`src/rtl/dma_burst_ctrl.sv`:
```
// dma_burst_ctrl: splits a DMA read transfer into AXI INCR bursts and
// issues them one at a time to the read engine. Beats returned by the
// engine pass combinationally to the sink.
// Optional feature macro: DMA_BURST_4K_SPLIT_EN (bursts stop at 4 KB pages).
// Address/length widths come from dma_axi.vh (`AXI_ADDR_W, `AXI_LEN_W);
// the defaults below apply when that header has not been read first.
// Ports:
//   clk, rst                   clock, async active-high reset
//   cfg_start/addr/words       transfer request from the config block
//   cfg_busy/done/error        transfer status to the config block
//   rd_valid/addr/len          burst request to the read engine
//   rd_dma_ready               engine idle level
//   rd_ready/rd_rdata          beat strobe and data from the engine
//   out_valid/out_data         beat strobe and data to the sink

`ifndef AXI_ADDR_W
`define AXI_ADDR_W 32
`endif
`ifndef AXI_LEN_W
`define AXI_LEN_W 8
`endif

module dma_burst_ctrl #(
    parameter int DMA_DATA_WIDTH = 32,
    parameter int MAX_BURST      = 256,
    parameter int CNT_W          = 24
) (
    input  logic                      clk,
    input  logic                      rst,
    input  logic                      cfg_start,
    input  logic [`AXI_ADDR_W-1:0]    cfg_addr,
    input  logic [CNT_W-1:0]          cfg_words,
    output logic                      cfg_busy,
    output logic                      cfg_done,
    output logic                      cfg_error,
    output logic                      rd_valid,
    output logic [`AXI_ADDR_W-1:0]    rd_addr,
    output logic [`AXI_LEN_W-1:0]     rd_len,
    input  logic                      rd_dma_ready,
    input  logic                      rd_ready,
    input  logic [DMA_DATA_WIDTH-1:0] rd_rdata,
    output logic                      out_valid,
    output logic [DMA_DATA_WIDTH-1:0] out_data
);

    localparam int AW = `AXI_ADDR_W;
    localparam int LW = `AXI_LEN_W;
    localparam int B  = DMA_DATA_WIDTH / 8;
    localparam int LB = $clog2(B);
    localparam int BW = LW + 1;
    // Scratch width: holds the word count, a page beat count and a burst.
    localparam int W0 = (CNT_W > 13) ? CNT_W : 13;
    localparam int WW = (W0 > BW) ? W0 : BW;

    typedef enum logic [1:0] {
        IDLE,
        CALC,
        ISSUE,
        DATA
    } state_t;

    state_t          state, state_n;
    logic [AW-1:0]   addr, addr_n;
    logic [CNT_W-1:0] remaining, rem_n;
    logic [BW-1:0]   burst, burst_n;
    logic [BW-1:0]   beat, beat_n;
    logic            busy_n, done_n, error_n;
    logic            valid_n;
    logic [AW-1:0]   rd_addr_n;
    logic [LW-1:0]   rd_len_n;

    logic [WW-1:0]   rem_w, cap_w, burst_w;
    logic            misaligned;
    logic            last_beat;
    logic [AW-1:0]   addr_next;
    logic [CNT_W-1:0] rem_next;

    assign out_valid = rd_ready;
    assign out_data  = rd_rdata;

    assign misaligned = |(cfg_addr & AW'(B - 1));
    assign addr_next  = addr + (AW'(burst) << LB);
    assign rem_next   = remaining - CNT_W'(burst);

`ifdef DMA_BURST_4K_SPLIT_EN
    logic [WW-1:0] page_w;
`endif

    always_comb begin
        rem_w = WW'(remaining);
        cap_w = (rem_w > WW'(MAX_BURST)) ? WW'(MAX_BURST) : rem_w;
`ifdef DMA_BURST_4K_SPLIT_EN
        page_w  = WW'((13'd4096 - {1'b0, addr[11:0]}) >> LB);
        burst_w = (page_w < cap_w) ? page_w : cap_w;
`else
        burst_w = cap_w;
`endif
    end

    // The beat that completes the current burst, wherever it lands.
    always_comb begin
        last_beat = 1'b0;
        if (rd_ready) begin
            if (state == ISSUE)
                last_beat = (burst == BW'(1));
            else if (state == DATA)
                last_beat = ((beat + BW'(1)) == burst);
        end
    end

    always_comb begin
        state_n   = state;
        addr_n    = addr;
        rem_n     = remaining;
        burst_n   = burst;
        beat_n    = beat;
        busy_n    = cfg_busy;
        done_n    = 1'b0;
        error_n   = cfg_error;
        valid_n   = rd_valid;
        rd_addr_n = rd_addr;
        rd_len_n  = rd_len;

        // Busy covers the done cycle so a start there is refused.
        if (cfg_done && cfg_busy)
            busy_n = 1'b0;

        unique case (state)
            IDLE: begin
                if (cfg_start && !cfg_done) begin
                    addr_n  = cfg_addr;
                    rem_n   = cfg_words;
                    error_n = 1'b0;
                    if (misaligned) begin
                        error_n = 1'b1;
                        done_n  = 1'b1;
                    end else if (cfg_words == '0) begin
                        done_n = 1'b1;
                    end else begin
                        busy_n  = 1'b1;
                        state_n = CALC;
                    end
                end
            end
            CALC: begin
                burst_n   = BW'(burst_w);
                beat_n    = '0;
                rd_addr_n = addr;
                rd_len_n  = LW'(burst_w - WW'(1));
                valid_n   = rd_dma_ready;
                state_n   = ISSUE;
            end
            ISSUE: begin
                if (rd_ready) begin
                    valid_n = 1'b0;
                    beat_n  = BW'(1);
                    state_n = DATA;
                end else if (!rd_valid) begin
                    valid_n = rd_dma_ready;
                end
            end
            DATA: begin
                if (rd_ready)
                    beat_n = beat + BW'(1);
            end
            default: state_n = IDLE;
        endcase

        if (last_beat) begin
            addr_n = addr_next;
            rem_n  = rem_next;
            if (rem_next != '0) begin
                state_n = CALC;
            end else begin
                done_n  = 1'b1;
                state_n = IDLE;
            end
        end
    end

    always_ff @(posedge clk or posedge rst) begin
        if (rst) begin
            state     <= IDLE;
            addr      <= '0;
            remaining <= '0;
            burst     <= '0;
            beat      <= '0;
            cfg_busy  <= 1'b0;
            cfg_done  <= 1'b0;
            cfg_error <= 1'b0;
            rd_valid  <= 1'b0;
            rd_addr   <= '0;
            rd_len    <= '0;
        end else begin
            state     <= state_n;
            addr      <= addr_n;
            remaining <= rem_n;
            burst     <= burst_n;
            beat      <= beat_n;
            cfg_busy  <= busy_n;
            cfg_done  <= done_n;
            cfg_error <= error_n;
            rd_valid  <= valid_n;
            rd_addr   <= rd_addr_n;
            rd_len    <= rd_len_n;
        end
    end

endmodule

```
`config.mk`:
```
export PLATFORM = ihp-sg13g2
export DESIGN_NAME = dma_burst_ctrl
export DESIGN_NICKNAME = d
export VERILOG_FILES = /design/src/rtl/dma_burst_ctrl.sv
export SDC_FILE = /design/constraint.sdc
export NUM_CORES = 1
export LEC_CHECK = 0
export BUFFER_PORTS_ARGS = -buffer_cell sg13g2_buf_1
export CORE_ASPECT_RATIO = 1.25
export CORE_MARGIN = 24
export CORE_UTILIZATION = 50
export DETAILED_ROUTE_END_ITERATION = 8
export HOLD_SLACK_MARGIN = 0.08
export PLACE_DENSITY = 0.74
export REMOVE_ABC_BUFFERS = 1
export SYNTH_ARGS = -nofsm -noshare
export SYNTH_HDL_FRONTEND = slang
export SYNTH_SLANG_ARGS = --single-unit
export TNS_END_PERCENT = 5
```
`constraint.sdc`:
```
create_clock -name clk -period 3.18 [get_ports clk]
set_input_delay 0.477 -clock clk [delete_from_list [all_inputs] [get_ports clk]]
set_output_delay 0.477 -clock clk [all_outputs]
set_load 0.005 [all_outputs]
```
`ihp-sg13g2_excerpts/config.mk`:
```
# Some lines of ihp-sg13g2/config.mk
# A value set with ?= is a default, which the design's own settings replace.
export DONT_USE_CELLS += \
sg13g2_lgcp_1 \
sg13g2_sighold \
sg13g2_slgcp_1 \
sg13g2_dfrbp_2
export CORE_MARGIN ?= 17.5
export PLACE_DENSITY ?= 0.65
export MIN_ROUTING_LAYER    ?= Metal2
export MAX_ROUTING_LAYER    ?= Metal5
```
`ihp-sg13g2_excerpts/tech.lef`:
```
# Some lines of ihp-sg13g2/lef/sg13g2_tech.lef
LAYER Metal1
  TYPE ROUTING ;
  DIRECTION HORIZONTAL ;
  PITCH 0.42 ;
  WIDTH 0.16 ;
END Metal1
LAYER Metal2
  TYPE ROUTING ;
  DIRECTION VERTICAL ;
  PITCH 0.48 ;
  WIDTH 0.20 ;
END Metal2
LAYER Metal3
  TYPE ROUTING ;
  DIRECTION HORIZONTAL ;
  PITCH 0.42 ;
  WIDTH 0.20 ;
END Metal3
LAYER Metal4
  TYPE ROUTING ;
  DIRECTION VERTICAL ;
  PITCH 0.48 ;
  WIDTH 0.20 ;
END Metal4
LAYER Metal5
  TYPE ROUTING ;
  DIRECTION HORIZONTAL ;
  PITCH 0.42 ;
  WIDTH 0.20 ;
END Metal5
# Some lines of ihp-sg13g2/lef/sg13g2_stdcell.lef
SITE CoreSite
  CLASS CORE ;
  SIZE 0.48 BY 3.78 ;
END CoreSite
```
`ihp-sg13g2_excerpts/setRC.tcl`:
```
# Some lines of ihp-sg13g2/setRC.tcl
# kohm/um and pF/um, for estimates until the routed wires are extracted.
set_layer_rc -layer Metal2 -resistance 2.53519E-03 -capacitance 1.69121E-04
set_layer_rc -layer Metal3 -resistance 1.54329E-03 -capacitance 1.82832E-04
set_layer_rc -layer Metal4 -resistance 6.31424E-04 -capacitance 1.66454E-04
set_layer_rc -layer Metal5 -resistance 6.84051E-04 -capacitance 8.57431E-05
set_wire_rc -signal -resistance 2.07259E-03 -capacitance 1.73072E-04
set_wire_rc -clock -resistance 2.48603E-03 -capacitance 1.44812E-04
```
`ihp-sg13g2_excerpts/cells.lib`:
```
/* Excerpt of the cell library that the flow read, with its values unchanged. Cells: for some kinds
   of gate, the type with the most total area after synthesis (run 1). It also covers part of the
   worst setup path after synthesis (run 1). Delay tables are given for some arcs of that path. The
   other tables are samples, cut to their first index points. Other cells, attributes and tables are
   omitted. */
/* ihp-sg13g2/lib/sg13g2_stdcell_typ_1p20V_25C.lib */
library (sg13g2_stdcell_typ_1p20V_25C) {
  delay_model : table_lookup;
  capacitive_load_unit (1,pf);
  leakage_power_unit : "1pW";
  time_unit : "1ns";
  voltage_unit : "1V";
  nom_temperature : 25;
  nom_voltage : 1.2;
  operating_conditions (sg13g2_stdcell_typ_1p20V_25C) {
    process : 1;
    temperature : 25;
    voltage : 1.2;
  }
  power_lut_template (POWER_7x7ds1) {
    variable_1 : input_transition_time;
    variable_2 : total_output_net_capacitance;
  }
  lu_table_template (TIMING_DELAY_7x7ds1) {
    variable_1 : input_net_transition;
    variable_2 : total_output_net_capacitance;
  }
  power_lut_template (passive_POWER_7x1ds1) {
    variable_1 : input_transition_time;
  }
  cell (sg13g2_a22oi_1) {
    area : 10.8486;
    cell_leakage_power : 138.865;
    pin (Y) {
      direction : "output";
      function : "!((A1*A2)+(B1*B2))";
      max_capacitance : 0.3;
    }
    pin (A1) {
      direction : "input";
      capacitance : 0.00310361;
    }
    pin (A2) {
      direction : "input";
      capacitance : 0.00309569;
    }
    pin (B1) {
      direction : "input";
      capacitance : 0.00303787;
    }
    pin (B2) {
      direction : "input";
      capacitance : 0.00301539;
    }
  }
  cell (sg13g2_buf_1) {
    area : 7.2576;
    cell_leakage_power : 110.317;
    pin (X) {
      direction : "output";
      function : "A";
      max_capacitance : 0.3;
    }
    pin (A) {
      direction : "input";
      capacitance : 0.00226339;
    }
  }
  cell (sg13g2_dfrbpq_1) {
    area : 48.9888;
    cell_leakage_power : 510.516;
    pin (Q) {
      direction : "output";
      function : "IQ";
      max_capacitance : 0.3;
      timing () {
        related_pin : "CLK";
        timing_sense : non_unate;
        timing_type : rising_edge;
        cell_rise (TIMING_DELAY_7x7ds1) {
          index_1 ("0.0186, 0.0966, 0.174, 0.3294, 0.6408, 1.263, 2.5074");
          index_2 ("0.001, 0.0234, 0.039, 0.0648, 0.108, 0.18, 0.3");
          values ( \
            "0.156312, 0.221556, 0.264872, 0.336742, 0.456284, 0.655461, 0.98727", \
            "0.193883, 0.259702, 0.303134, 0.374646, 0.494267, 0.693571, 1.02603", \
            "0.219552, 0.28525, 0.328671, 0.400172, 0.519756, 0.718981, 1.05283", \
            "0.258003, 0.323679, 0.367198, 0.438686, 0.558207, 0.75734, 1.0894", \
            "0.313349, 0.378983, 0.422406, 0.494019, 0.613563, 0.812697, 1.14462", \
            "0.389671, 0.455303, 0.498808, 0.570266, 0.689911, 0.889149, 1.22102", \
            "0.492522, 0.55849, 0.601935, 0.673454, 0.793027, 0.992345, 1.32417" \
          );
        }
      }
    }
    pin (CLK) {
      direction : "input";
      capacitance : 0.00276968;
      internal_power () {
        rise_power (passive_POWER_7x1ds1) {
          index_1 ("0.0186, 0.0966, 0.174");
          values ( \
            "0.0110468, 0.0106605, 0.0106869" \
          );
        }
      }
    }
    pin (D) {
      direction : "input";
      capacitance : 0.00141962;
    }
    pin (RESET_B) {
      direction : "input";
      capacitance : 0.00508666;
    }
    ff (IQ,IQN) {
      clear : "RESET_B'";
      clocked_on : "CLK";
      next_state : "D";
    }
  }
  cell (sg13g2_nand2_1) {
    area : 7.2576;
    cell_leakage_power : 81.2456;
    pin (Y) {
      direction : "output";
      function : "!(A*B)";
      max_capacitance : 0.3;
      internal_power () {
        related_pin : "B";
        rise_power (POWER_7x7ds1) {
          index_1 ("0.0186, 0.0966, 0.174");
          index_2 ("0.001, 0.0234, 0.039");
          values ( \
            "0.00191815, 0.00206323, 0.00203896", \
            "0.00176814, 0.00192937, 0.00193448", \
            "0.00188254, 0.00186873, 0.00190522" \
          );
        }
      }
    }
    pin (A) {
      direction : "input";
      capacitance : 0.00288593;
    }
    pin (B) {
      direction : "input";
      capacitance : 0.00297812;
    }
  }
  cell (sg13g2_o21ai_1) {
    area : 9.072;
    cell_leakage_power : 126.64;
    pin (Y) {
      direction : "output";
      function : "!((A1+A2)*B1)";
      max_capacitance : 0.3;
    }
    pin (A1) {
      direction : "input";
      capacitance : 0.00337155;
    }
    pin (A2) {
      direction : "input";
      capacitance : 0.0033406;
    }
    pin (B1) {
      direction : "input";
      capacitance : 0.00320963;
    }
  }
  cell (sg13g2_or4_1) {
    area : 14.5152;
    pin (X) {
      direction : "output";
      function : "(A+B+C+D)";
      max_capacitance : 0.3;
      timing () {
        related_pin : "A";
        timing_sense : positive_unate;
        timing_type : combinational;
        cell_fall (TIMING_DELAY_7x7ds1) {
          index_1 ("0.0186, 0.0966, 0.174, 0.3294, 0.6408, 1.263, 2.5074");
          index_2 ("0.001, 0.0234, 0.039, 0.0648, 0.108, 0.18, 0.3");
          values ( \
            "0.186325, 0.273292, 0.314355, 0.376627, 0.47518, 0.635858, 0.90263", \
            "0.21251, 0.299456, 0.341238, 0.403, 0.501472, 0.662333, 0.928837", \
            "0.231399, 0.318971, 0.360401, 0.422785, 0.520952, 0.681753, 0.948369", \
            "0.259576, 0.349301, 0.391453, 0.454151, 0.552887, 0.713769, 0.980452", \
            "0.297874, 0.392412, 0.436033, 0.500334, 0.599201, 0.760749, 1.0277", \
            "0.342544, 0.448359, 0.494647, 0.560988, 0.661532, 0.823234, 1.09098", \
            "0.390952, 0.517973, 0.570618, 0.642783, 0.748923, 0.912335, 1.18113" \
          );
        }
      }
    }
    pin (A) {
      direction : "input";
      capacitance : 0.00258785;
    }
    pin (B) {
      direction : "input";
      capacitance : 0.00249715;
    }
    pin (C) {
      direction : "input";
      capacitance : 0.00246439;
    }
    pin (D) {
      direction : "input";
      capacitance : 0.00238229;
    }
  }
}
```
# After elaboration in Yosys (flattened, before gate mapping)

Cells that the tools add are included.

Output and inout port bits: 77
Input bits: 93
Logic and storage cells: 78
Register bits after elaboration: 120

Multiplexer cells: 35
Equal/unequal tests: 11
Reduce and logical (&&, ||, !) cells: 16
Order comparisons: 1
$add $sub $neg: 4

Operators with widths:

| operator              | count |
|---|---|
| $mux W32              | 3 |
| $mux W24              | 3 |
| $add A32 B11 Y32      | 1 |
| $mux W9               | 3 |
| $pmux W9 S3           | 1 |
| $gt A24 B9 Y1 const B | 1 |
| $logic_not A24 Y1     | 1 |
| $reduce_bool A24 Y1   | 1 |
| $sub A24 B9 Y24       | 1 |
| $mux W1               | 18 |
| $ne A3 B3 Y1 const B  | 4 |
| $mux W2               | 5 |
| $add A9 B1 Y9 const B | 1 |
| $eq A9 B1 Y1 const B  | 1 |
| $eq A9 B9 Y1          | 1 |
| $sub A8 B1 Y8 const B | 1 |
| $pmux W2 S3           | 1 |
| $reduce_bool A2 Y1    | 3 |
| $reduce_and A5 Y1     | 1 |
| $eq A2 B2 Y1 const B  | 2 |
| $ne A2 B2 Y1 const B  | 2 |
| $reduce_and A2 Y1     | 2 |
| $reduce_bool A4 Y1    | 1 |
| $reduce_and A3 Y1     | 1 |
| other kinds (7)       | 8 |

# Depth between registers and ports, before layout

Gate-level depths: netlist (run 1).

Depth after elaboration: 7
Gate-level depth with buffers: 12
Gate-level depth less buffers: 8

# Least setup slack after synthesis (run 1)

OpenSTA, ideal clock, no wires.

Kind: reg2reg
Start: register beat[3]
End: register addr[31]
Setup time: 138 ps
Slack: 1292 ps
Cell stages (with the launch flop): 13
Arrival time: 1749 ps
Period minus slack after synthesis: 1888 ps
Path buffers: 4
Required time: 3042 ps
Cells stage by stage: dfrbpq_1 buf_8 and4_1 buf_8 nand4_1 xnor2_1 or4_1 or3_1 buf_4 a221oi_1 buf_4 nand3_1 a221oi_1

Word-level cells in the longest chain between the ends: 7
Elaborated cells between the ends (all ways): 9
Those cells by class: add/sub: 1; eq/ne: 1; mux: 4; reduce/logical: 3

RTL lines:

| item                         | RTL line | RTL |
|---|---|---|
| start, declared              | 66       | `logic [BW-1:0] beat, beat_n;` |
| start signal, assigned       | 199      | `beat <= beat_n;` |
| $add A9 B1 Y9 *              | 107      | `last_beat = ((beat + BW'(1)) == burst);` |
| $eq A9 B9 Y1 *               | 107      |  |
| $mux W1 *                    | 106      | `else if (state == DATA)` |
| $mux W1 *                    | 104      | `if (state == ISSUE)` |
| $mux W1 *                    | 103      | `if (rd_ready) begin` |
| $reduce_bool A2 Y1 (no line) | -        |  |
| $reduce_and A2 Y1 (no line)  | -        |  |
| end signal, assigned         | 196      | `addr <= addr_n;` |
| end, declared                | 63       | `logic [AW-1:0] addr, addr_n;` |

Every way passes the cells marked *; elsewhere a longest branch is shown, timed or not.
A chain may end at the register's enable or synchronous reset.

# Worst setup path after layout (run 1)

Start: register beat[2]
End: register addr[13]

Same word-level chain as after synthesis.

# The excerpt's cells in the synthesized netlist (run 1)

Cells by type:

| cell type                     | count | area (µm²) |
|---|---|---|
| dfrbpq_1                      | 120   | 5878.7 |
| nand2_1                       | 102   | 740.3 |
| buf_1                         | 92    | 667.7 |
| a22oi_1                       | 61    | 661.8 |
| o21ai_1                       | 60    | 544.3 |
| or4_1                         | 4     | 58.1 |
| types not in the excerpt (24) | 503   | 5216.4 |
| all cells                     | 942   | 13767.2 |

# Worst setup path after synthesis (run 1), arc by arc

OpenSTA, ideal clock, no wires.

Kind: reg2reg
Clock arrival at the launching flip-flop: 0.0000 ns

Arc by arc:

| cell type | timing arc | edges        | slew at the input (ns) | load capacitance (pF) | cell delay (ns) | arrival at the output (ns) |
|---|---|---|---|---|---|---|
| dfrbpq_1  | CLK to Q   | rise to rise | 0.0000                 | 0.0087                | 0.1698          | 0.1698 |
| buf_8     | A to X     | rise to rise | 0.0467                 | 0.0230                | 0.0782          | 0.2479 |
| and4_1    | D to X     | rise to rise | 0.0262                 | 0.0087                | 0.1709          | 0.4188 |
| buf_8     | A to X     | rise to rise | 0.0606                 | 0.0168                | 0.0825          | 0.5013 |
| nand4_1   | C to Y     | rise to fall | 0.0240                 | 0.0106                | 0.1577          | 0.6591 |
| xnor2_1   | B to Y     | fall to fall | 0.1579                 | 0.0026                | 0.1271          | 0.7862 |
| or4_1     | A to X     | fall to fall | 0.0428                 | 0.0050                | 0.2099          | 0.9960 |
| or3_1     | B to X     | fall to fall | 0.0484                 | 0.0065                | 0.1573          | 1.1534 |
| buf_4     | A to X     | fall to fall | 0.0450                 | 0.0285                | 0.0942          | 1.2476 |
| a221oi_1  | A2 to Y    | fall to rise | 0.0371                 | 0.0039                | 0.1513          | 1.3990 |
| buf_4     | A to X     | rise to rise | 0.1205                 | 0.0296                | 0.1456          | 1.5446 |
| nand3_1   | C to Y     | rise to fall | 0.0500                 | 0.0030                | 0.0795          | 1.6241 |
| a221oi_1  | B2 to Y    | fall to rise | 0.0574                 | 0.0014                | 0.1254          | 1.7495 |

Arrival time: 1.7495 ns
Required time: 3.0417 ns
Slack: 1.2922 ns

==> flow_summary.toml, run 1 <==
[yosys]
yosys-top-cells-area = "dfrbpq_1 43%, nand2_1 5.4%, buf_1 4.8%, a22oi_1 4.8%, o21ai_1 4.0%"
ys.flop_type = "dfrbpq_1"
syn_area_um2 = 13800
yosysTopAreaCell = "dfrbpq_1"
synthCells = 942
synth-seq-cells = 120
synth_warnings = 1
synth.yosys.seq_area_share_pct = 42.7
syn-mean-instance-area_um2 = 14.6
yosysUniqueCellTypes = 30
synth_top_area_share_pct = 42.7

[clock_network]
clk_pin_slew_ns = 0.02
cts_sinks = 120
ctsHoldBuffers = 0
numCtsBuffers = 49
cts_tree = "built"
htree_levels = 5
cts_max_path_buffers = 3
root_buffer = "buf_8"
cts_post_setup_buffers_inserted = 0
insertion_delay_ns = 0.36
cts_resized = 0

[die]
die_area_um2 = 45900
dieHeight_um = 234
nWellTaps = 0
rows = 48
initial_core_util_pct = 51.2
coreArea_um2 = 26900
io_pins = 170
die_w_um = 196

[global_route]
grt_pass1_vias = 7118
grtUsagemetal3_pct = 13.8
grt_pass1_wl_um = 47600
top_usage_layer = "Metal2"
grt_use_total_pct = 8.90
grt_antenna_before_repair = 0
grt_max_degree = 17
metal2_usage_pct = 22.2
overflow = 0
gr-usage-metal4_pct = 0.135

[critical_path]
cp-start-kind = "flip-flop"
crit_family = "simple AND/OR/NAND/NOR gates"
criticalPathCategory = "reg2reg"
crit_fanout = 8
critPathMostFrequentCell = "buf_1"
critPathMaxStageDelay_ns = 0.41
cp.required_ns = 3.40
crit_path_cell_trace = "buf_1, and4_1, nand4_1, xnor2_1, or4_1, or3_1, a221oi_1, buf_1, buf_1, nand2_1, a221oi_1"
crit_arrival_ns = 2.81
cp.buffers_inverters = 3
end_kind = "flip-flop"
cpMaxStageDelayCell = "a221oi_1"

[finish]
syn_to_final_growth_pct = 14.2
layout_common_cells = "192 x buf_1, 120 x dfrbpq_1, 102 x nand2_1"
fin_util_pct = 58.4
layout_commonest_cell = "buf_1"
drive_above_1_share_pct = 4.91
fillers = 1473
diodes = 0
layout.cells.non_filler = 1080
final_nets = 1167

[placed_design]
numPortBuffers = 105
hpwl_um = 24000
dp.cells = 1023
dp_slack_ns = 0.648
place.gp.congestion = 0.526

[routing]
vias = 7103
drtIter0Drc = 487
avgViaCountPerCell = 6.58
drtPass1Iterations = 5
ant_nets = 0
routed_wirelength_um = 30800
drcViolationCount = 0
wl_per_cell_um = 28.5

[timing]
relSlewSlack_pct = 78.7
rsz0062_at_grt = "false"
finClkSkew_ns = 0.00990
fin_ws_ns = 0.583
finalCritPeriodShare_pct = 81.7
fmax_mhz = 385
hold_viol = 0
finalWorstPathRequiredPeriod_ns = 2.60
finalSetupViolCount = 0
final_max_slew_viol_count = 0
setup_tns_ns = 0
holdWs_ns = 0.279
drv_fanout = 1
tightest_slew_ns = 0.533

[pwr]
p_comb_share_pct = 18.3
swShare_pct = 24.0
seq_power_share_pct = 47.6
power.density_nw_per_um2 = 392
clkPwrFrac_pct = 34.1
internal-power_mw = 4.68
p_sw_mw = 1.48
peakVddDrop_mv = 9.81
p_leak_nw = 790

[min_path]
worstHoldPathType = "reg2reg"

[status]
outcome = "finished, violations left"
violations = "fanout limit"

[flow_run]
maxCapViolations = 0
-- path summary, 6_finish.rpt --
path	start	end	slack, ns	cells past startpoint
max reg2reg	beat[2]	addr[13]	0.58	11
min in group asynchronous	rst	rem_w[22]	0.46	2
min reg2reg	rd_addr[4]	rd_addr[4]	0.28	2
max	beat[2]	addr[13]	0.58	11
max in group asynchronous	rst	rd_addr[31]	1.89	5
min	rd_addr[4]	rd_addr[4]	0.28	2
-- flip-flops by register name, summed over array words and instances, names as in the netlist --
| name | count |
|---|---|
| addr | 32 |
| rd_addr | 32 |
| rem_w | 24 |
| beat | 9 |
| burst | 9 |
| rd_len | 8 |
| state | 2 |
| cfg_busy | 1 |
| cfg_done | 1 |
| cfg_error | 1 |
| rd_valid | 1 |
-- kinds of logic (layout without fill, tap and decap cells) --
logic type | after synthesis | count (layout) | synth area share [%]
flip-flops | 120 | 120 | 42.7
multiplexers | 26 | 26 | 3.43
AND/OR/NAND/NOR | 351 | 351 | 22.9
XOR/XNOR | 34 | 34 | 3.58
AO/OA/AOI/OAI | 223 | 223 | 17.1
buffers and inverters | 188 | 326 | 10.3
-- synth_stat cells (7+ instances only) --
library cell / n
nor3_1: 23
o21ai_1: 60
nor2b_1: 18
mux2_1: 26
xor2_1: 8
nand2b_1: 22
nor2_1: 44
nand4_1: 18
a21o_1: 32
nand3_1: 37
and3_1: 11
a221oi_1: 20
dfrbpq_1: 120
and2_1: 20
buf_8: 8
buf_1: 92
nor4_1: 19
nand2_1: 102
buf_2: 9
nand3b_1: 16
a21oi_1: 50
xnor2_1: 26
a22oi_1: 61
inv_1: 73
or2_1: 7
-- power groups by stage --
stage	clock, mW	combinational [mW]	sequential [mW]
6_report	2.10	1.13	2.94
5_1_grt	2.19	1.26	2.99
4_1_cts	2.11	1.13	2.94
3_5_place_dp	0	1.12	2.95
3_3_place_gp	0	1.10	2.94
2_1_floorplan	0	0.717	2.93
-- stage by stage --
stage                     instance area [µm²]  power (mW)
after floorplan                         12800        3.65
final                                   15700        6.16
after detailed placement                14200        4.07
after global routing                    15700        6.44
after global placement                  14200        4.04
after CTS                               15700        6.18
-- final cells by class --
| type | count | area (µm²) | area share [%] |
|---|---|---|---|
| timing repair buffer | 195 | 1420 | 9.03 |
| clock buffer | 49 | 1500 | 9.56 |
| sequential | 120 | 5880 | 37.4 |
| inverter | 74 | 405 | 2.57 |
| multi-input combinational | 634 | 6480 | 41.2 |
| clock inverter | 8 | 43.5 | 0.277 |
-- worst reg2reg max path: stages, from the launching register on --
cell	delay (ns)
dfrbpq_1	0.21
buf_1	0.14
and4_1	0.25
nand4_1	0.21
xnor2_1	0.14
or4_1	0.22
or3_1	0.27
a221oi_1	0.42
buf_1	0.20
buf_1	0.18
nand2_1	0.09
a221oi_1	0.14
-- metal layers --
metal | wire, µm | vias to the layer above
Metal3 | 13500 | 219
Metal5 | 259 | -
Metal2 | 15600 | 3277
Metal1 | - | 3589
Metal4 | 1390 | 18
No activity file was read; power rests on OpenSTA's default activity.
==> inputs of run 2 (changes only) <==
ABC_AREA = 1   (was not set)
PLACE_DENSITY = 0.75   (was 0.74)
clock period = 2.55 ns   (was 3.18 ns; I/O delays follow)
==> run 2 against run 1 <==
The flow still finishes with violations (fanout limit). Routed wire length is 9.8% lower. Die area fell by 8.6%. Clock power grew 25%. Largest cell class is now flip-flops and latches. Critical endpoint is now addr[29]. Sequential power up 34%. Synthesized cell count shrank 8.6%. Combinational power grew 88%. Count of clock-buffer cells in the layout unchanged. Sequential share of layout area rose by 2.7 points. Fmax up 7.9%.
==> flow_summary.toml, run 2 <==
[timing]
finalCritPeriodShare_pct = 94.4
tightest_slew_ns = 0.421
finalWorstPathRequiredPeriod_ns = 2.41
relSlewSlack_pct = 83.2
fmax_mhz = 416
setup_tns_ns = 0
final_max_slew_viol_count = 0
drv_fanout = 1
hold_viol = 0
finClkSkew_ns = 0.0152
finalSetupViolCount = 0

[yosys]
synth-simple-area-share_pct = 24.0
syn-mean-instance-area_um2 = 14.2
ys.flop_type = "dfrbpq_1"
synth.yosys.seq_area_share_pct = 48.0
yosysTopAreaCell = "dfrbpq_1"
yosys-top-cells-area = "dfrbpq_1 48%, nand2_1 8.7%, inv_1 4.8%, o21ai_1 4.7%, nor2_1 4.6%"
yosys-top-cells-count = "147 x nand2_1, 120 x dfrbpq_1, 109 x inv_1, 77 x nor2_1, 63 x o21ai_1"
yosysUniqueCellTypes = 27
synth-seq-cells = 120
syn_area_um2 = 12200
synth_comb_area_leader = "simple AND/OR/NAND/NOR gates"
yosysMostFrequentCell = "nand2_1"
synthCells = 861
synth_xor_area_share_pct = 5.33
synth_top_area_share_pct = 48.0
synthMuxAreaShare_pct = 0.889
synth_compound_area_share_pct = 12.5
synth_warnings = 1

[finish]
fin_util_pct = 61.8
layout_common_cells = "178 x buf_1, 145 x nand2_1, 116 x dfrbpq_1"
syn_to_final_growth_pct = 19.9
diodes = 0
fillers = 1264
drive_above_1_share_pct = 8.10
layout_commonest_cell = "buf_1"
final_nets = 1124

[pwr]
seq_power_share_pct = 45.4
p_comb_share_pct = 24.5
internal-power_mw = 6.33
total_power_mw = 8.69
peakVddDrop_mv = 15.4
p_sw_mw = 2.36
clkPwrFrac_pct = 30.2
swShare_pct = 27.2
power.density_nw_per_um2 = 592
p_leak_nw = 657

[routing]
drtIter0Drc = 345
wl_metal2_um = 14700
avgViaCountPerCell = 6.08
metal4WireLength_um = 1010
wl_metal3_um = 11700
wl_per_cell_um = 26.8
vias = 6309
routed_wirelength_um = 27800
drtPass1Iterations = 4
ant_nets = 0
drcViolationCount = 0

[clock_network]
htree_levels = 5
numCtsBuffers = 49
cts_tree = "built"
root_buffer = "buf_8"
cts_sinks = 120
ctsHoldBuffers = 0
cts_max_path_buffers = 3
insertion_delay_ns = 0.37
clk_pin_slew_ns = 0.02

[status]
outcome = "finished, violations left"
violations = "fanout limit"

[placed_design]
place.gp.congestion = 0.506
hpwl_um = 21400
numPortBuffers = 105

[min_path]
hp-start = "cfg_addr[19]"
min_to = "addr[19]"
hold_depth = 3
worstHoldPathType = "in2reg"

[critical_path]
cp-start-kind = "flip-flop"
crit_fanout = 4
cp.required_ns = 2.78
end_kind = "flip-flop"
r2r-end = "addr[29]"
reg2reg_depth = 20
criticalPathCategory = "reg2reg"
reg2reg_from = "addr[3]"
crit_arrival_ns = 2.63
r2r_slack_ns = 0.14

[die]
die_w_um = 188
initial_core_util_pct = 51.6
die_area_um2 = 41900
dieHeight_um = 223
coreArea_um2 = 23800
io_pins = 170
rows = 45
nWellTaps = 0

[global_route]
grt_pass1_wl_um = 42300
grt_use_total_pct = 8.84
grt_antenna_before_repair = 0
overflow = 0
grt_pass1_vias = 6335
grt_max_degree = 17

[flow_run]
maxCapViolations = 0
[run 2: changes by cell type in the layout (fill, tap and decap cells not counted), moves of 14 or more]
cell      previous run  this run
a21o_1              32         3
a221oi_1            20         3
a22oi_1             61        40
and2_1              20         4
buf_1              192       178
inv_1               81       115
mux2_1              26         6
nand2_1            102       145
nand3_1             37        53
nor2_1              44        75
[run 2: per-layer routing]
metal   up-vias  part of all wire, %  track usage (%)
Metal5        -                  1.3            0.372
Metal4       26                  3.6           0.0867
Metal3      192                   42             13.4
Metal2     2863                   53             22.6
Metal1     3228                    -                -
[run 2: worst max path at each step]
| stage | startpoint | endpoint | slack (ns) | cells past startpoint |
|---|---|---|---|---|
| after CTS | burst[0] | state[0] | 0.06 | 21 |
| final | addr[3] | addr[29] | 0.14 | 20 |
| after detailed placement | burst[0] | state[0] | 0.08 | 21 |
| after floorplan | beat[0] | addr[12] | -1.09 | 20 |
| after global routing | addr[2] | addr[29] | -0.08 | 20 |
| after global placement | burst[0] | state[0] | 0.14 | 21 |
[run 2: layout make-up]
type / instances / area (µm²) / share of cell area (%)
Clock buffer: 49 / 1500 / 10.2
Clock inverter: 8 / 43.5 / 0.296
Inverter: 109 / 597 / 4.06
Multi-Input combinational cell: 565 / 5260 / 35.8
Sequential cell: 120 / 5890 / 40.1
Timing Repair Buffer: 186 / 1400 / 9.52
[run 2: kinds of logic (layout without fill, tap and decap cells)]
kind of cell,after synthesis,after routing
AOI/OAI and AO/OA,158,158
xor gates and xnor gates,45,45
buffers and inverters,176,352
DFF,120,120
muxes,6,6
and+or+nand+nor,356,356
[run 2: power groups by stage]
stage	Sequential [mW]	Clock, mW	Combinational, mW
floorplan	3.88	0	1.45
global placement	3.94	0	2.04
detailed placement	3.96	0	2.07
CTS	3.94	2.63	2.10
global route	4.01	2.74	2.39
finish	3.94	2.62	2.12
[run 2: through the flow]
step	hold slack (ns)	area, µm²	setup WS, ns	std cells
after floorplan	0.268	11700	-1.09	794
final	0.194	14700	0.144	1037
after detailed placement	0.281	13000	0.0825	966
after global placement	0.269	13000	0.139	966
after CTS	0.176	14500	0.0638	1023
after global routing	0.172	14700	-0.0768	1037
[run 2: repair_timing]
| action | in CTS | in global routing |
|---|---|---|
| setup buffers | 0 | 14 |
| resized for setup | 0 | 14 |
| endpoints found under the setup margin | 0 | 44 |
[run 2: worst max-delay path, stage by stage, from the launching register on]
cell,delay (ns)
dfrbpq_1,0.22
nor2_2,0.06
o21ai_1,0.15
nand2_2,0.10
nand2_2,0.04
nand3_1,0.11
nand2_2,0.06
nand3_1,0.11
nand2_2,0.05
nand2_2,0.07
nand2_2,0.05
nand4_1,0.17
nor3_2,0.14
nand3_1,0.15
nor3_2,0.19
nand3_1,0.12
buf_4,0.10
nor2_2,0.06
nand3_1,0.12
xnor2_1,0.12
o21ai_1,0.10
==> inputs of run 3 (changes only) <==
ABC_AREA = not set   (was 1)
BUFFER_PORTS_ARGS = -buffer_cell sg13g2_buf_2   (was -buffer_cell sg13g2_buf_1)
PLACE_DENSITY = 0.74   (was 0.75)
==> run 3 against run 2 <==
The run still ends with fanout limit unresolved. Clock skew is 0.0077 ns lower. Routed wire length is 13% higher. Global-route usage is 0.30 points higher. Worst hold slack worse by 0.017 ns. Largest cell class is now multi-input gates. Sequential share of layout area is 3.3 points lower. Sequential cell count stayed put. Design area is 8.8% higher.
==> flow_summary.toml, run 3 (synthesis results as in run 1) <==
[status]
outcome = "finished, violations left"
violations = "fanout limit"

[critical_path]
criticalPathCategory = "reg2reg"
r2r_slack_ns = 0.30
crit_fanout = 8
critPathMaxStageDelay_ns = 0.47
cp.required_ns = 2.78
reg2reg_depth = 8
reg2reg_from = "beat[3]"
crit_family = "simple AND/OR/NAND/NOR gates"
cpMaxStageDelayCell = "a221oi_1"
cp.buffers_inverters = 0
end_kind = "flip-flop"
critPathMostFrequentCell = "a221oi_1"
r2r-end = "addr[31]"
crit_path_cell_trace = "and4_1, nand4_1, xnor2_1, or4_1, or3_1, a221oi_1, nand3_1, a221oi_1"
crit_arrival_ns = 2.48
cp-start-kind = "flip-flop"

[global_route]
grt_pass1_vias = 7206
overflow = 0
grt_use_total_pct = 9.13
grt_max_degree = 17
grt_pass1_wl_um = 48700
grt_antenna_before_repair = 0

[min_path]
min_to = "addr[12]"
hp-start = "cfg_addr[12]"
hold_depth = 3
worstHoldPathType = "in2reg"

[clock_network]
htree_levels = 5
cts_post_setup_buffers_inserted = 0
cts_tree = "built"
cts_resized = 0
cts_max_path_buffers = 3
insertion_delay_ns = 0.37
numCtsBuffers = 49
ctsHoldBuffers = 0
clk_pin_slew_ns = 0.02
root_buffer = "buf_8"
cts_sinks = 120

[finish]
fin_area_um2 = 16000
final_nets = 1174
diodes = 0
fillers = 1493
drive_above_1_share_pct = 14.9
layout_common_cells = "120 x dfrbpq_1, 112 x buf_2, 102 x nand2_1"
syn_to_final_growth_pct = 16.0
layout_commonest_cell = "dfrbpq_1"
seqCellArea_um2 = 5880
multi_input_area_um2 = 6480
fin_util_pct = 59.4

[routing]
drcViolationCount = 0
vias = 7190
ant_nets = 0
drtIter0Drc = 437
avgViaCountPerCell = 6.61
drtPass1Iterations = 4
routed_wirelength_um = 31500
wl_per_cell_um = 29.0

[die]
dieHeight_um = 234
nWellTaps = 0
coreArea_um2 = 26900
rows = 48
initial_core_util_pct = 51.2
die_w_um = 196
die_area_um2 = 45900
io_pins = 170

[placed_design]
dp_slack_ns = 0.307
hpwl_um = 24100
numPortBuffers = 105
placed_cell_area_um2 = 14400
place.gp.congestion = 0.530

[timing]
finalCritPeriodShare_pct = 88.3
setup_tns_ns = 0
drv_fanout = 1
tightest_slew_ns = 0.479
finalWorstPathRequiredPeriod_ns = 2.25
fin_ws_ns = 0.298
finClkSkew_ns = 0.00744
fmax_mhz = 444
finalSetupViolCount = 0
hold_viol = 0
rsz0062_at_grt = "false"
relSlewSlack_pct = 80.9
final_max_slew_viol_count = 0

[pwr]
power.density_nw_per_um2 = 484
total_power_mw = 7.74
p_leak_nw = 777
peakVddDrop_mv = 7.96

[flow_run]
maxCapViolations = 0
-- run 3: cell count changes in the layout (fill, tap and decap cells not counted), moves of 17 or more --
| cell | delta |
|---|---|
| mux2_1 | +20 |
| nand2_1 | -43 |
| buf_2 | +107 |
| inv_1 | -34 |
| nor2_1 | -31 |
| a21o_1 | +29 |
| a221oi_1 | +17 |
| a22oi_1 | +21 |
| buf_1 | -88 |
-- run 3: routing by layer --
layer   vias to the layer above  part of all wire [%]  routed length, µm  global-route usage, %
Metal5                        -                   1.0                314                  0.304
Metal4                       23                   3.8               1210                  0.183
Metal3                      209                    43              13400                   14.0
Metal2                     3335                    52              16500                   23.0
Metal1                     3623                     -                  -                      -
-- run 3: report_power, final --
group / switching [mW] / internal [mW]
clock: 0.746 / 1.87
combinational: 0.768 / 0.695
sequential: 0.327 / 3.34
-- run 3: layout make-up --
cell class | instances | area share [%]
Sequential cell | 120 | 36.8
Timing Repair Buffer | 202 | 10.4
Clock buffer | 49 | 9.42
Clock inverter | 8 | 0.273
Multi-Input combinational cell | 634 | 40.5
Inverter | 74 | 2.53
-- run 3: through the flow --
step           hold slack (ns)  std cells
3_3_place_gp             0.272       1030
4_1_cts                  0.159       1087
2_1_floorplan            0.270        828
3_5_place_dp             0.276       1030
6_report                 0.177       1087
5_1_grt                  0.152       1087
-- run 3: how the worst max path moves through the flow --
| stage | to | cells after the start | slack, ns | from |
|---|---|---|---|---|
| 2_1_floorplan | addr[17] | 5 | -0.29 | state[1] |
| 3_3_place_gp | addr[30] | 9 | 0.37 | beat[3] |
| 3_5_place_dp | addr[30] | 9 | 0.31 | beat[3] |
| 4_1_cts | addr[30] | 9 | 0.30 | beat[3] |
| 5_1_grt | addr[31] | 8 | 0.12 | beat[3] |
| 6_report | addr[31] | 8 | 0.30 | beat[3] |
-- run 3: tightest hold or removal path: cells and delay by family --
kind,cells,cell delay (ns)
buffers and inverters,1,0.06
AOI/OAI and AO/OA,1,0.04
and+or+nand+nor,1,0.03
